[config.mk]
export PLATFORM = asap7
export DESIGN_NAME = mem_stage
export DESIGN_NICKNAME = d
export VERILOG_FILES = /design/src/rtl/mem_stage.sv
export SDC_FILE = /design/constraint.sdc
export NUM_CORES = 1
export LEC_CHECK = 0
export BUFFER_PORTS_ARGS = -buffer_cell BUFx2_ASAP7_75t_R
export CORE_MARGIN = 1
export CORE_UTILIZATION = 42
export CORNER = TC
export CTS_CLUSTER_SIZE = 25
export DETAILED_ROUTE_END_ITERATION = 10
export PLACE_DENSITY_LB_ADDON = 0.3
export REMOVE_ABC_BUFFERS = 1
export SLEW_MARGIN = 20
export SYNTH_ARGS = -nofsm -noshare
export SYNTH_HDL_FRONTEND = slang
export SYNTH_SLANG_ARGS = --single-unit
[constraint.sdc]
# times in ps, capacitances in fF
create_clock -name clk -period 312 [get_ports clk]
set_clock_uncertainty 5 [all_clocks]
set_input_delay 62.4 -clock clk [delete_from_list [all_inputs] [get_ports clk]]
set_output_delay 62.4 -clock clk [all_outputs]
set_load 2 [all_outputs]
[src/rtl/mem_stage.sv]
// Pipeline memory stage: issues loads/stores on a valid/ready bus, stalls upstream while waiting.
// Define MEM_BYTE_ACCESS_EN for byte/halfword accesses; otherwise the stage is word-only.
module mem_stage #(
   parameter int unsigned TIMEOUT = 255
) (
   input  logic        clk,
   input  logic        rst,
   input  logic        RegWriteM,
   input  logic        MemWriteM,
   input  logic [1:0]  ResultSrcM,
   input  logic [2:0]  Funct3M,
   input  logic [31:0] ALUResultM,
   input  logic [31:0] WriteDataM,
   input  logic [31:0] PCPlus4M,
   input  logic [4:0]  RdM,
   output logic        mem_req,
   output logic        mem_we,
   output logic [31:0] mem_addr,
   output logic [31:0] mem_wdata,
   output logic [3:0]  mem_wstrb,
   input  logic        mem_ready,
   input  logic [31:0] mem_rdata,
   output logic        StallM,
   output logic        BusErrM,
   output logic        RegWriteW,
   output logic [1:0]  ResultSrcW,
   output logic [31:0] ALUResultW,
   output logic [31:0] ReadDataW,
   output logic [31:0] PCPlus4W,
   output logic [4:0]  RdW
);

   localparam logic [0:0] S_IDLE = 1'b0;
   localparam logic [0:0] S_WAIT = 1'b1;
   localparam logic [7:0] TOUT_LAST = 8'(TIMEOUT - 1);

   logic [0:0]  state;
   logic [7:0]  cnt;
   logic        tout_q;
   logic        is_load;
   logic        access;
   logic        misal;
   logic        req_idle;
   logic        mis_err;
   logic        tout_hit;
   logic        bubble;
   logic [31:0] rdata_fmt;

   assign is_load = (ResultSrcM == 2'b01);
   assign access  = MemWriteM | is_load;
   assign mem_we  = MemWriteM;

`ifdef MEM_BYTE_ACCESS_EN
   logic [31:0] lane;

   assign mem_addr = ALUResultM;
   assign lane     = mem_rdata >> {ALUResultM[1:0], 3'b000};

   always_comb begin
      misal     = 1'b0;
      mem_wstrb = 4'b1111;
      mem_wdata = WriteDataM;
      case (Funct3M[1:0])
         2'b00: begin
            mem_wstrb = 4'b0001 << ALUResultM[1:0];
            mem_wdata = {4{WriteDataM[7:0]}};
         end
         2'b01: begin
            mem_wstrb = 4'b0011 << ALUResultM[1:0];
            mem_wdata = {2{WriteDataM[15:0]}};
            misal     = ALUResultM[0];
         end
         default: begin
            mem_wstrb = 4'b1111;
            mem_wdata = WriteDataM;
            misal     = |ALUResultM[1:0];
         end
      endcase
   end

   always_comb begin
      rdata_fmt = mem_rdata;
      case (Funct3M)
         3'b000:  rdata_fmt = {{24{lane[7]}}, lane[7:0]};
         3'b100:  rdata_fmt = {24'b0, lane[7:0]};
         3'b001:  rdata_fmt = {{16{lane[15]}}, lane[15:0]};
         3'b101:  rdata_fmt = {16'b0, lane[15:0]};
         default: rdata_fmt = mem_rdata;
      endcase
   end
`else
   logic unused_funct3;

   assign unused_funct3 = ^Funct3M;
   assign misal         = 1'b0;
   assign mem_addr      = {ALUResultM[31:2], 2'b00};
   assign mem_wstrb     = 4'b1111;
   assign mem_wdata     = WriteDataM;
   assign rdata_fmt     = mem_rdata;
`endif

   // tout_q marks the cycle after a timeout: M still holds the abandoned access, so it is drained
   // as a bubble instead of being re-requested.
   assign req_idle = (state == S_IDLE) & access & ~misal & ~tout_q;
   assign mis_err  = (state == S_IDLE) & access & misal & ~tout_q;
   assign tout_hit = (state == S_WAIT) & ~mem_ready & (cnt == TOUT_LAST);

   assign mem_req = rst & (req_idle | (state == S_WAIT));
   assign StallM  = rst & ~mem_ready & (req_idle | (state == S_WAIT));
   assign BusErrM = rst & (tout_q | mis_err);
   assign bubble  = StallM | tout_q | mis_err;

   always_ff @(posedge clk or negedge rst) begin
      if (!rst) begin
         state  <= S_IDLE;
         cnt    <= '0;
         tout_q <= 1'b0;
      end else begin
         tout_q <= tout_hit;
         case (state)
            S_IDLE: begin
               if (req_idle && !mem_ready) begin
                  state <= S_WAIT;
                  cnt   <= '0;
               end
            end
            S_WAIT: begin
               if (mem_ready || (cnt == TOUT_LAST)) begin
                  state <= S_IDLE;
               end else begin
                  cnt <= cnt + 8'd1;
               end
            end
            default: state <= S_IDLE;
         endcase
      end
   end

   always_ff @(posedge clk or negedge rst) begin
      if (!rst) begin
         RegWriteW  <= 1'b0;
         ResultSrcW <= '0;
         ALUResultW <= '0;
         ReadDataW  <= '0;
         PCPlus4W   <= '0;
         RdW        <= '0;
      end else if (bubble) begin
         RegWriteW  <= 1'b0;
         ResultSrcW <= '0;
         ALUResultW <= '0;
         ReadDataW  <= '0;
         PCPlus4W   <= '0;
         RdW        <= '0;
      end else begin
         RegWriteW  <= RegWriteM;
         ResultSrcW <= ResultSrcM;
         ALUResultW <= ALUResultM;
         ReadDataW  <= is_load ? rdata_fmt : 32'h0;
         PCPlus4W   <= PCPlus4M;
         RdW        <= RdM;
      end
   end

endmodule

### Word-level counts from Yosys, hierarchy flattened

Index checks and enable logic that the tools add are counted.

| word-level totals | value |
|---|---|
| flip-flop bits (word level) | 114 |
| word-level logic and storage cells | 45 |
| output and inout port bits | 176 |

| operators by class | value |
|---|---|
| reductions and logical operators | 4 |
| add/sub/neg operators | 1 |
| multiplexer cells | 13 |
| equal/unequal tests | 4 |
| bitwise logic cells | 14 |

Operators by type and width:

| kind | count |
|---|---|
| 32-bit two-way mux | 4 |
| 8-bit two-way mux | 2 |
| 8-bit case mux with 2 select lines | 1 |
| 8-bit by 1-bit adder with 8-bit output (second input constant) | 1 |
| 1-bit bitwise AND | 8 |
| 8-bit equality test (second input constant) | 1 |
| 5-bit two-way mux | 1 |
| 1-bit two-way mux | 3 |
| 1-bit NOT | 3 |
| 1-bit bitwise OR | 3 |
| 2-bit by 1-bit equality test with 1-bit output (second input constant) | 1 |
| 2-bit two-way mux | 1 |
| 2-bit by 1-bit inequality test with 1-bit output (second input constant) | 1 |
| 2-bit inequality test (second input constant) | 1 |
| 1-bit case mux with 2 select lines | 1 |
| 2-bit AND reduction | 1 |
| 1-bit logical AND | 1 |
| 1-bit zero test | 1 |
| 1-bit logical OR | 1 |

### Longest topological paths before layout

Gate-level depths: netlist of run 1.

| depth | value |
|---|---|
| word-level depth | 8 |
| mapped depth | 6 |
| gate-level depth less buffers | 5 |

### Worst setup path after synthesis of run 1

OpenSTA, ideal clock, no wires.

| timing path | value |
|---|---|
| kind | reg-to-reg |
| start | reg cnt[5] |
| end | reg cnt[5] |
| slack | 37.1 ps |
| data arrival time | 241.4 ps |
| data required time | 278.5 ps |
| library setup time | 28.5 ps |
| stages on the path, launching flop included | 6 |
| path through | DFFASRHQNx1 > OR4x1 > OR5x1 > NAND3x2 > INVx6 > AOI22x1 |

| on the way | value |
|---|---|
| word-level cells in the longest chain between the ends | 4 |
| elaborated cells on any way between the ends | 7 |
| classes of those cells | add/sub (1); eq/ne (2); mux (2); reduce/logical (2) |

Ends and longest elaborated chain:

| what | RTL line | RTL |
|---|---|---|
| from (decl) | 38 | `logic [7:0] cnt;` |
| from (signal assigned) | 131 | `cnt <= cnt + 8'd1;` |
| parallel branches: the longest is 4 deep, another holds 8-bit by 1-bit adder with 8-bit output | n/a |  |

Several ways; the timed one is not identified. The select of a mux whose other input is x is not followed.
A chain may end at the register's enable or synchronous reset.

### Worst setup path in the final report of run 1

| timing path | value |
|---|---|
| start | reg state |
| end | out StallM |

| on the way | value |
|---|---|
| word-level cells in the longest chain between the ends | 5 |

Ends and longest elaborated chain:

| what | RTL line | RTL |
|---|---|---|
| from (decl) | 37 | `logic [0:0] state;` |
| from (signal assigned) | 115 | `state <= S_IDLE;` |
| from (signal assigned) | 123 | `state <= S_WAIT;` |
| from (signal assigned) | 129 | `state <= S_IDLE;` |
| 1-bit NOT | 104 | `assign req_idle = (state == S_IDLE) & access & ~misal & ~tout_q;` |
| 1-bit bitwise AND | n/a |  |
| 1-bit bitwise AND | 104 |  |
| 1-bit bitwise OR * | 109 | `assign StallM = rst & ~mem_ready & (req_idle \| (state == S_WAIT));` |
| 1-bit bitwise AND * | 109 |  |
| to (decl) | 23 | `output logic StallM,` |

Mark *: on every way between the ends. The rest lies on a longest branch, timed or not.

==> results.yml, run 1 <==
floorplanning:
  ios: 319
  core_um2: 162
  num_rows: 47
  die_w_um: 14.8
  dieArea_um2: 219
  initial_core_util_pct: 42.6
  die_h_um: 14.8
critical_path:
  crit_slowest_cell: "DFFASRHQNx1"
  worst-path-buf-inv: 2
  crit_chain: "INVx2 > AO211x2 > AND3x1 > BUFx3"
  crit_type: "reg2out"
  crit_path_end_kind: "output pin"
  cp_top_family: "flip-flops"
  required_ps: 245
  critPathArrivalTime_ps: 235
  worstPathMaxFanout: 2
  cpPeakStageDelay_ps: 64
  startpoint_type: "flip-flop"
synth:
  synth_flop_cell: "DFFASRHQNx1"
  synth_area_leaders: "DFFASRHQNx1 63%, AND2x2 14%, BUFx2 8.5%"
  synth_common_cells: "114 x DFFASRHQNx1, 114 x INVx1, 108 x AND2x2, 80 x BUFx2, 6 x OR3x1"
  async_reset_ff_share_pct: 100
  syn_area_um2: 68.9
  synth_cell_type_count: 27
  synthCells: 464
  ys_seq_elements: 114
  netlist.area_leader.share_pct: 62.7
  synth.avg_cell_area_um2: 0.149
  yosysTopAreaCell: "DFFASRHQNx1"
  yosysWarnings: 1
  yosysSeqAreaShare_pct: 62.7
sta:
  slew_headroom_pct: 36.7
  totalNegativeSetupSlack_ps: 0
  hold_viol: 0
  rsz0062_at_grt: "no"
  setup_viol: 0
  layout_setup_ws_ps: 9.54
  fin_crit_sh_pct: 96.9
  min_period_ps: 302
  maxSlewViolCount: 0
  tightest_slew_ps: 202
  max_freq_ghz: 3.31
route:
  postRouteWirelength_um: 1680
  vias: 5245
  drt-vias-per-instance: 5.28
  drtIter0Drc: 146
  m2Wirelength_um: 425
  drc: 0
  firstDrtPassIters: 3
  dr_wl_m4_um: 283
  wl_m3_um: 772
  antenna_left: 0
  detail_route.wl_per_cell_um: 1.69
placed_design:
  gp_congestion: 0.568
  dp_hpwl_um: 1290
  portBuffers: 245
  pre_cts_ws_ps: 41.3
  place_area_um2: 89.7
grt:
  grt_usage_pct: 9.50
  grt_first_pass_wirelength_um: 2540
  grt_max_degree: 69
  first_global_vias: 5511
  grt_overflow: 0
worst_hold_path:
  min-delay-path-class: "in2reg"
clock_network:
  clk_latency_ps: 82
  numCtsBuffers: 17
  clk_pin_slew_ps: 14
  clockBufferDepth: 2
  clock-sinks: 114
  tritoncts: "built"
  cts.root.buffer_cell: "BUFx4"
  ctsHtreeMaxLevel: 4
layout:
  fin_area_um2: 103
  final_util_pct: 63.8
  drive_above_1_share_pct: 57.7
  nets: 1029
  num-fill-cells: 779
  diodes: 0
  syn_to_final_growth_pct: 49.8
flow_run:
  max-cap-violations: 0
power:
  p_per_area_nw_per_um2: 10300
  leakagePower_nw: 72.1
  ir_worst_vdd_v: 0.00342
run_status:
  status: "finished clean"
-- cell type report --
cell class / instances / area [µm²] / share of cell area, %
multi-input cells: 152 / 14.5 / 14.1
clock inverters: 5 / 0.437 / 0.424
well taps: 94 / 2.74 / 2.66
repair buffers: 366 / 27.0 / 26.1
clock buffers: 27 / 4.93 / 4.77
tie cells: 120 / 5.25 / 5.09
inverters: 115 / 5.12 / 4.96
flip-flops and latches: 114 / 43.2 / 41.9
-- worst register-to-register path, stage by stage (launching register included) --
cell,delay [ps]
DFFASRHQNx1,64
OR4x1,53
OR5x1,63
NAND3x2,33
INVx6,15
AOI22x1,16
-- through the flow --
step | hold slack, ps | power (mW) | std cells
floorplan | 36.2 | 0.454 | 501
detailed placement | 53.5 | 0.545 | 851
finish | 8.22 | 1.07 | 993
global route | 3.77 | 1.10 | 993
CTS | 1.56 | 1.07 | 992
global placement | 54.1 | 0.542 | 851
-- kinds of logic after synthesis --
kind of cell	synth area share, %
buf+inv	16.1
simple gates	17.2
other cells	0.127
flops	62.7
compound gates	3.87
-- power breakdown --
part | internal (mW) | total [mW] | switching (mW)
Clock | 0.325 | 0.503 | 0.178
Combinational | 0.103 | 0.205 | 0.101
Sequential | 0.347 | 0.358 | 0.0117
Total | 0.775 | 1.07 | 0.291
-- repair_timing --
action / 4_1_cts / 5_1_grt
endpoints found under the hold margin: 115 / 1
pin swaps: 2 / 1
setup buffers: 4 / 0
gates cloned: 0 / 0
resized for setup: 1 / 1
hold buffers: 105 / 1
setup endpoints to repair: 1 / 1
-- registers in the layout (all words and copies together), names as in the netlist, 2 cells and up --
| signal | flops |
|---|---|
| ResultSrcW | 2 |
| PCPlus4W | 32 |
| RdW | 5 |
| ReadDataW | 32 |
| cnt | 8 |
| ALUResultW | 32 |
-- cell usage in the layout, fill, tap and decap left out, drive strengths merged, types with 2 or more instances in the layout --
master     synthesis  final
OR4                2      2
DFFASRHQN        114    114
NOR2               4      4
OR3                6      6
AND2             108    108
AOI21              4      4
OA211              2      2
AOI22              2      2
OR5                3      3
AND3               2      2
OR2                2      2
NAND3              2      2
AO21               2      2
OA21               4      4
BUF               81    393
TIELO              1      2
INV              115    120
OAI21              4      4
TIEHI              1    118
-- path summary, 6_finish.rpt --
check                          start           end  slack (ps)  cells past startpoint
max reg2reg                   cnt[6]        cnt[5]          42                      5
min                        mem_ready        tout_q           8                      3
max                            state        StallM          10                      4
min in group asynchronous        rst  PCPlus4W[20]          20                      3
min reg2reg                   cnt[6]        cnt[6]          54                      1
max in group asynchronous        rst  ReadDataW[2]         193                      3
-- routing by layer --
| layer | vias up | global-route usage (%) |
|---|---|---|
| M4 | 205 | 6.98 |
| M7 | - | 0 |
| M5 | 44 | 4.38 |
| M2 | 2601 | 15.4 |
| M6 | 6 | 3.09 |
| M1 | 1981 | - |
| M3 | 408 | 18.5 |
Power figures use the tool's default switching activity.
==> inputs of run 2 (changes only) <==
==> constraint.sdc (replaced) <==
# times in ps, capacitances in fF
create_clock -name clk -period 312 [get_ports clk]
set_clock_uncertainty 5 [all_clocks]
set_input_delay 15.6 -clock clk [delete_from_list [all_inputs] [get_ports clk]]
set_output_delay 15.6 -clock clk [all_outputs]
set_load 2 [all_outputs]
==> run 2 against run 1 <==
Compared with the run above:
- via count increased by 27%
- cell area increased by 19%
- critical path depth increased by 1
- sequential share of layout area decreased by 6.8 points
- the run now ends with hold timing unresolved
- total power increased by 5.2%
- die area unchanged
==> results.yml, run 2 (synthesis results as in run 1) <==
layout:
  reg.largest.list: "ALUResultW (32), PCPlus4W (32), ReadDataW (32)"
  final_util_pct: 76.2
  drive_above_1_share_pct: 67.7
  final_common_cell: "BUFx2"
  syn_to_final_growth_pct: 78.9
  fin_area_um2: 123
  stdcell_count: 1272
  diodes: 0
  layout_common_cells: "637 x BUFx2, 118 x TIEHIx1, 114 x DFFASRHQNx1, 114 x INVx1, 108 x AND2x2"
  nets: 1309
critical_path:
  crit_path_end_kind: "output pin"
  cp_top_family: "buffers and inverters"
  rrSetupSlack_ps: 37
  cp.depth: 5
  r2r_end: "ALUResultW[10]"
  required_ps: 291
  r2r_start: "state"
  crit_slowest_cell: "DFFASRHQNx1"
  critPathArrivalTime_ps: 276
  crit_end: "StallM"
  cpPeakStageDelay_ps: 60
  worst-path-buf-inv: 3
  startpoint_type: "flip-flop"
  rr_worst_depth: 6
  worstPathMaxFanout: 5
  crit_type: "reg2out"
  crit_chain: "INVx1 > BUFx3 > AO211x2 > AND3x1 > BUFx2"
  setup.worst_path.start: "state"
route:
  antenna_left: 0
  detail_route.wl_per_cell_um: 1.78
  postRouteWirelength_um: 2260
  drc: 0
  drtIter0Drc: 110
  vias: 6677
  firstDrtPassIters: 4
  drt-vias-per-instance: 5.25
sta:
  max_freq_ghz: 3.38
  fin_crit_sh_pct: 95.0
  maxSlewViolCount: 0
  hold_viol: 51
  slew_headroom_pct: 7.58
  tightest_slew_ps: 296
  rsz0062_at_grt: "no"
  setup_viol: 0
  min_period_ps: 296
  holdWs_ps: -21.1
placed_design:
  portBuffers: 245
  gp_congestion: 0.578
  place_area_um2: 89.6
  dp_hpwl_um: 1250
  dp.cells: 849
floorplanning:
  core_um2: 162
  num_rows: 47
  ios: 319
  die_h_um: 14.8
  dieArea_um2: 219
  die_w_um: 14.8
  initial_core_util_pct: 42.6
grt:
  grt_usage_pct: 9.88
  grt_overflow: 0
  first_global_vias: 5647
  grt_first_pass_wirelength_um: 2650
  grt_max_degree: 118
clock_network:
  clk_latency_ps: 85
  numCtsBuffers: 17
  cts.root.buffer_cell: "BUFx4"
  clockBufferDepth: 2
  ctsHtreeMaxLevel: 4
  clock-sinks: 114
  tritoncts: "built"
  clk_pin_slew_ps: 13
  post_cts_resized: 0
power:
  p_per_area_nw_per_um2: 9100
  ir_worst_vdd_v: 0.00402
  leakagePower_nw: 92.1
run_status:
  status: "complete, but fails checks"
  violations: "hold timing"
flow_run:
  max-cap-violations: 0
worst_hold_path:
  min-delay-path-class: "in2async"
## run 2: cell types whose count changed in the layout (fill, tap and decap cells not counted), moves of 2 or more
cell and delta:
BUFx2 +285, BUFx3 -5, BUFx8 -3, INVx3 +2
## run 2: what timing repair did
item | 4_1_cts | 5_1_grt
setup buffers | 0 | 2
endpoints found under the hold margin | 228 | 228
endpoints found under the setup margin | 0 | 1
hold buffers | 177 | 213
## run 2: through the flow
| step | setup slack [ps] | total power [mW] | TNS (ps) |
|---|---|---|---|
| 3_3_place_gp | 43.5 | 0.541 | 0 |
| 3_5_place_dp | 40.0 | 0.543 | 0 |
| 2_1_floorplan | -7.33 | 0.454 | -528 |
| 4_1_cts | 7.91 | 1.07 | 0 |
| 5_1_grt | 4.12 | 1.15 | 0 |
| 6_report | 15.7 | 1.12 | 0 |
## run 2: tightest hold or removal path, cell delays in order
cell	delay [ps]
BUFx2	15
BUFx3	16
BUFx2	17
BUFx6f	44
## run 2: worst min path at each step
stage | start | endpoint | slack, ps | cells past startpoint
after floorplan | rst | ALUResultW[0] | -11 | 0
after global placement | WriteDataM[18] | mem_wdata[18] | 26 | 0
after detailed placement | WriteDataM[18] | mem_wdata[18] | 26 | 0
after CTS | mem_rdata[21] | ReadDataW[21] | -53 | 2
after global routing | rst | ResultSrcW[0] | -15 | 4
final | rst | ResultSrcW[0] | -21 | 4
## run 2: where the power goes
part           total (mW)  internal, mW  leakage, nW  switching (mW)
registers           0.360         0.347         18.8          0.0133
clock network       0.493         0.308         7.33           0.185
logic               0.269         0.149         66.0           0.120
## run 2: layout make-up
class / count / area [µm²]
fill: 662 / 38.4
tap: 94 / 2.74
multi-input combinational: 152 / 14.5
sequential: 114 / 43.2
clock inverter: 6 / 0.496
timing repair buffer: 646 / 47.3
inverter: 115 / 5.10
tie: 120 / 5.25
clock buffer: 25 / 4.61
## run 2: layer usage
layer,wire length (µm),part of all wire (%),track usage (%)
M2,533,24,15.7
M3,1160,52,19.5
M5,189,8.4,5.22
M7,1,0.044,0
M6,56,2.5,3.18
M4,314,14,6.74
==> inputs of run 3 (changes only) <==
--- a/config.mk
+++ b/config.mk
@@ -7,7 +7,7 @@
 export LEC_CHECK = 0
 export BUFFER_PORTS_ARGS = -buffer_cell BUFx2_ASAP7_75t_R
 export CORE_MARGIN = 1
-export CORE_UTILIZATION = 42
+export CORE_UTILIZATION = 40
 export CORNER = TC
 export CTS_CLUSTER_SIZE = 25
 export DETAILED_ROUTE_END_ITERATION = 10
==> run 3 against run 2 <==
Compared with the run above:
- the run now ends clean
- flip-flop and latch count is the same
- count of clock-buffer cells in the layout shrank 3
- cell area shrank 0.11%
- non-clock buffer count shrank 3
- final cell count is the same
- critical path depth shrank 1
- total power shrank 0.77%
- utilization shrank 3.5 points
- critical path type unchanged
- critical endpoint unchanged
- largest cell class unchanged
==> results.yml, run 3 (synthesis results as in run 1) <==
floorplanning:
  die_h_um: 15.1
  ios: 319
  die_w_um: 15.1
  num_rows: 48
  core_um2: 169
  dieArea_um2: 229
  initial_core_util_pct: 40.7
clock_network:
  ctsHtreeMaxLevel: 4
  clk_latency_ps: 82
  clk_pin_slew_ps: 14
  cts.root.buffer_cell: "BUFx4"
  clockBufferDepth: 2
  tritoncts: "built"
  numCtsBuffers: 17
  clock-sinks: 114
critical_path:
  cpPeakStageDelay_ps: 64
  worstPathMaxFanout: 6
  required_ps: 291
  startpoint_type: "flip-flop"
  crit_path_end_kind: "output pin"
  crit_slowest_cell: "DFFASRHQNx1"
  crit_type: "reg2out"
  worst-path-buf-inv: 2
  cp_top_family: "flip-flops"
  critPathArrivalTime_ps: 269
  crit_chain: "INVx2 > AO211x2 > AND3x1 > BUFx2"
layout:
  reg.largest.list: "ALUResultW (32), PCPlus4W (32), ReadDataW (32)"
  diodes: 0
  layout_common_cells: "635 x BUFx2, 118 x TIEHIx1, 114 x DFFASRHQNx1, 113 x INVx1, 108 x AND2x2"
  num-fill-cells: 722
  drive_above_1_share_pct: 67.7
  nets: 1306
  final_common_cell: "BUFx2"
  syn_to_final_growth_pct: 78.7
route:
  detail_route.wl_per_cell_um: 1.75
  top_layer: "M7"
  drtIter0Drc: 80
  antenna_left: 0
  drc: 0
  vias: 6694
  dr_wl_m4_um: 257
  postRouteWirelength_um: 2230
  drt-vias-per-instance: 5.26
  wl_m3_um: 1130
  m2Wirelength_um: 606
  firstDrtPassIters: 4
sta:
  min_period_ps: 290
  setup_viol: 0
  rsz0062_at_grt: "no"
  max_freq_ghz: 3.45
  hold_viol: 0
  slew_headroom_pct: 59.1
  tightest_slew_ps: 131
  fin_crit_sh_pct: 92.9
  maxSlewViolCount: 0
  holdWs_ps: 0.642
  totalNegativeSetupSlack_ps: 0
grt:
  grt_first_pass_wirelength_um: 2760
  grt_overflow: 0
  grt_usage_pct: 9.84
  grt_max_degree: 118
  first_global_vias: 5775
power:
  ir_worst_vdd_v: 0.00349
  p_per_area_nw_per_um2: 9040
  leakagePower_nw: 91.8
placed_design:
  dp_hpwl_um: 1310
  gp_congestion: 0.565
  portBuffers: 245
run_status:
  status: "finished clean"
flow_run:
  max-cap-violations: 0
worst_hold_path:
  min-delay-path-class: "in2reg"
==> run 3: worst min-delay path, cell delays in order <==
cell and delay (ps):
BUFx2 15, BUFx2 18, BUFx2 17, AND2x2 18, BUFx2 17
==> run 3: cell type report <==
cell class / instances / area [µm²] / area share [%]
Multi-Input combinational cell: 152 / 14.5 / 11.8
Inverter: 115 / 5.12 / 4.16
Tap cell: 96 / 2.80 / 2.27
Clock buffer: 22 / 4.23 / 3.43
Timing Repair Buffer: 643 / 47.1 / 38.3
Sequential cell: 114 / 43.2 / 35.1
Tie cell: 120 / 5.25 / 4.26
Clock inverter: 10 / 0.875 / 0.710
==> run 3: per-stage QoR <==
stage / worst slack, ps / utilization (%) / total power [mW] / cells / area, µm²
after floorplan: -7.33 / - / 0.454 / 501 / 68.1
after global placement: 44.0 / 52.9 / 0.541 / 850 / 89.6
after detailed placement: 40.9 / 52.9 / 0.544 / 850 / 89.6
after CTS: 3.36 / 63.5 / 1.07 / 1059 / 108
after global routing: 8.94 / 72.7 / 1.15 / 1272 / 123
final: 22.1 / 72.7 / 1.11 / 1272 / 123
==> run 3: layer usage <==
metal | track usage [%] | vias to the layer above
M1 | - | 2535
M5 | 4.96 | 56
M2 | 16.3 | 3414
M4 | 6.38 | 212
M7 | 0 | -
M3 | 19.1 | 465
M6 | 3.40 | 12
==> run 3: timing repair <==
action,in CTS,in global routing
gates resized for setup,0,1
hold endpoints to repair,228,228
setup buffers,0,0
setup endpoints to repair,0,1
hold buffers,177,213
==> run 3: power by group <==
part           internal, mW  total (mW)  switching [mW]
clock network         0.292       0.485           0.193
registers             0.346       0.360          0.0133
logic                 0.148       0.269           0.120
==> run 3: worst paths after layout <==
kind | start | end | slack (ps) | depth (start not counted)
max | state | StallM | 22 | 4
min | ALUResultM[8] | ALUResultW[8] | 0.6 | 5
max reg2reg | state | PCPlus4W[31] | 36 | 6
min reg2reg | cnt[6] | cnt[6] | 53 | 1
max in group asynchronous | rst | ReadDataW[24] | 189 | 6
min in group asynchronous | rst | ReadDataW[7] | 11 | 5
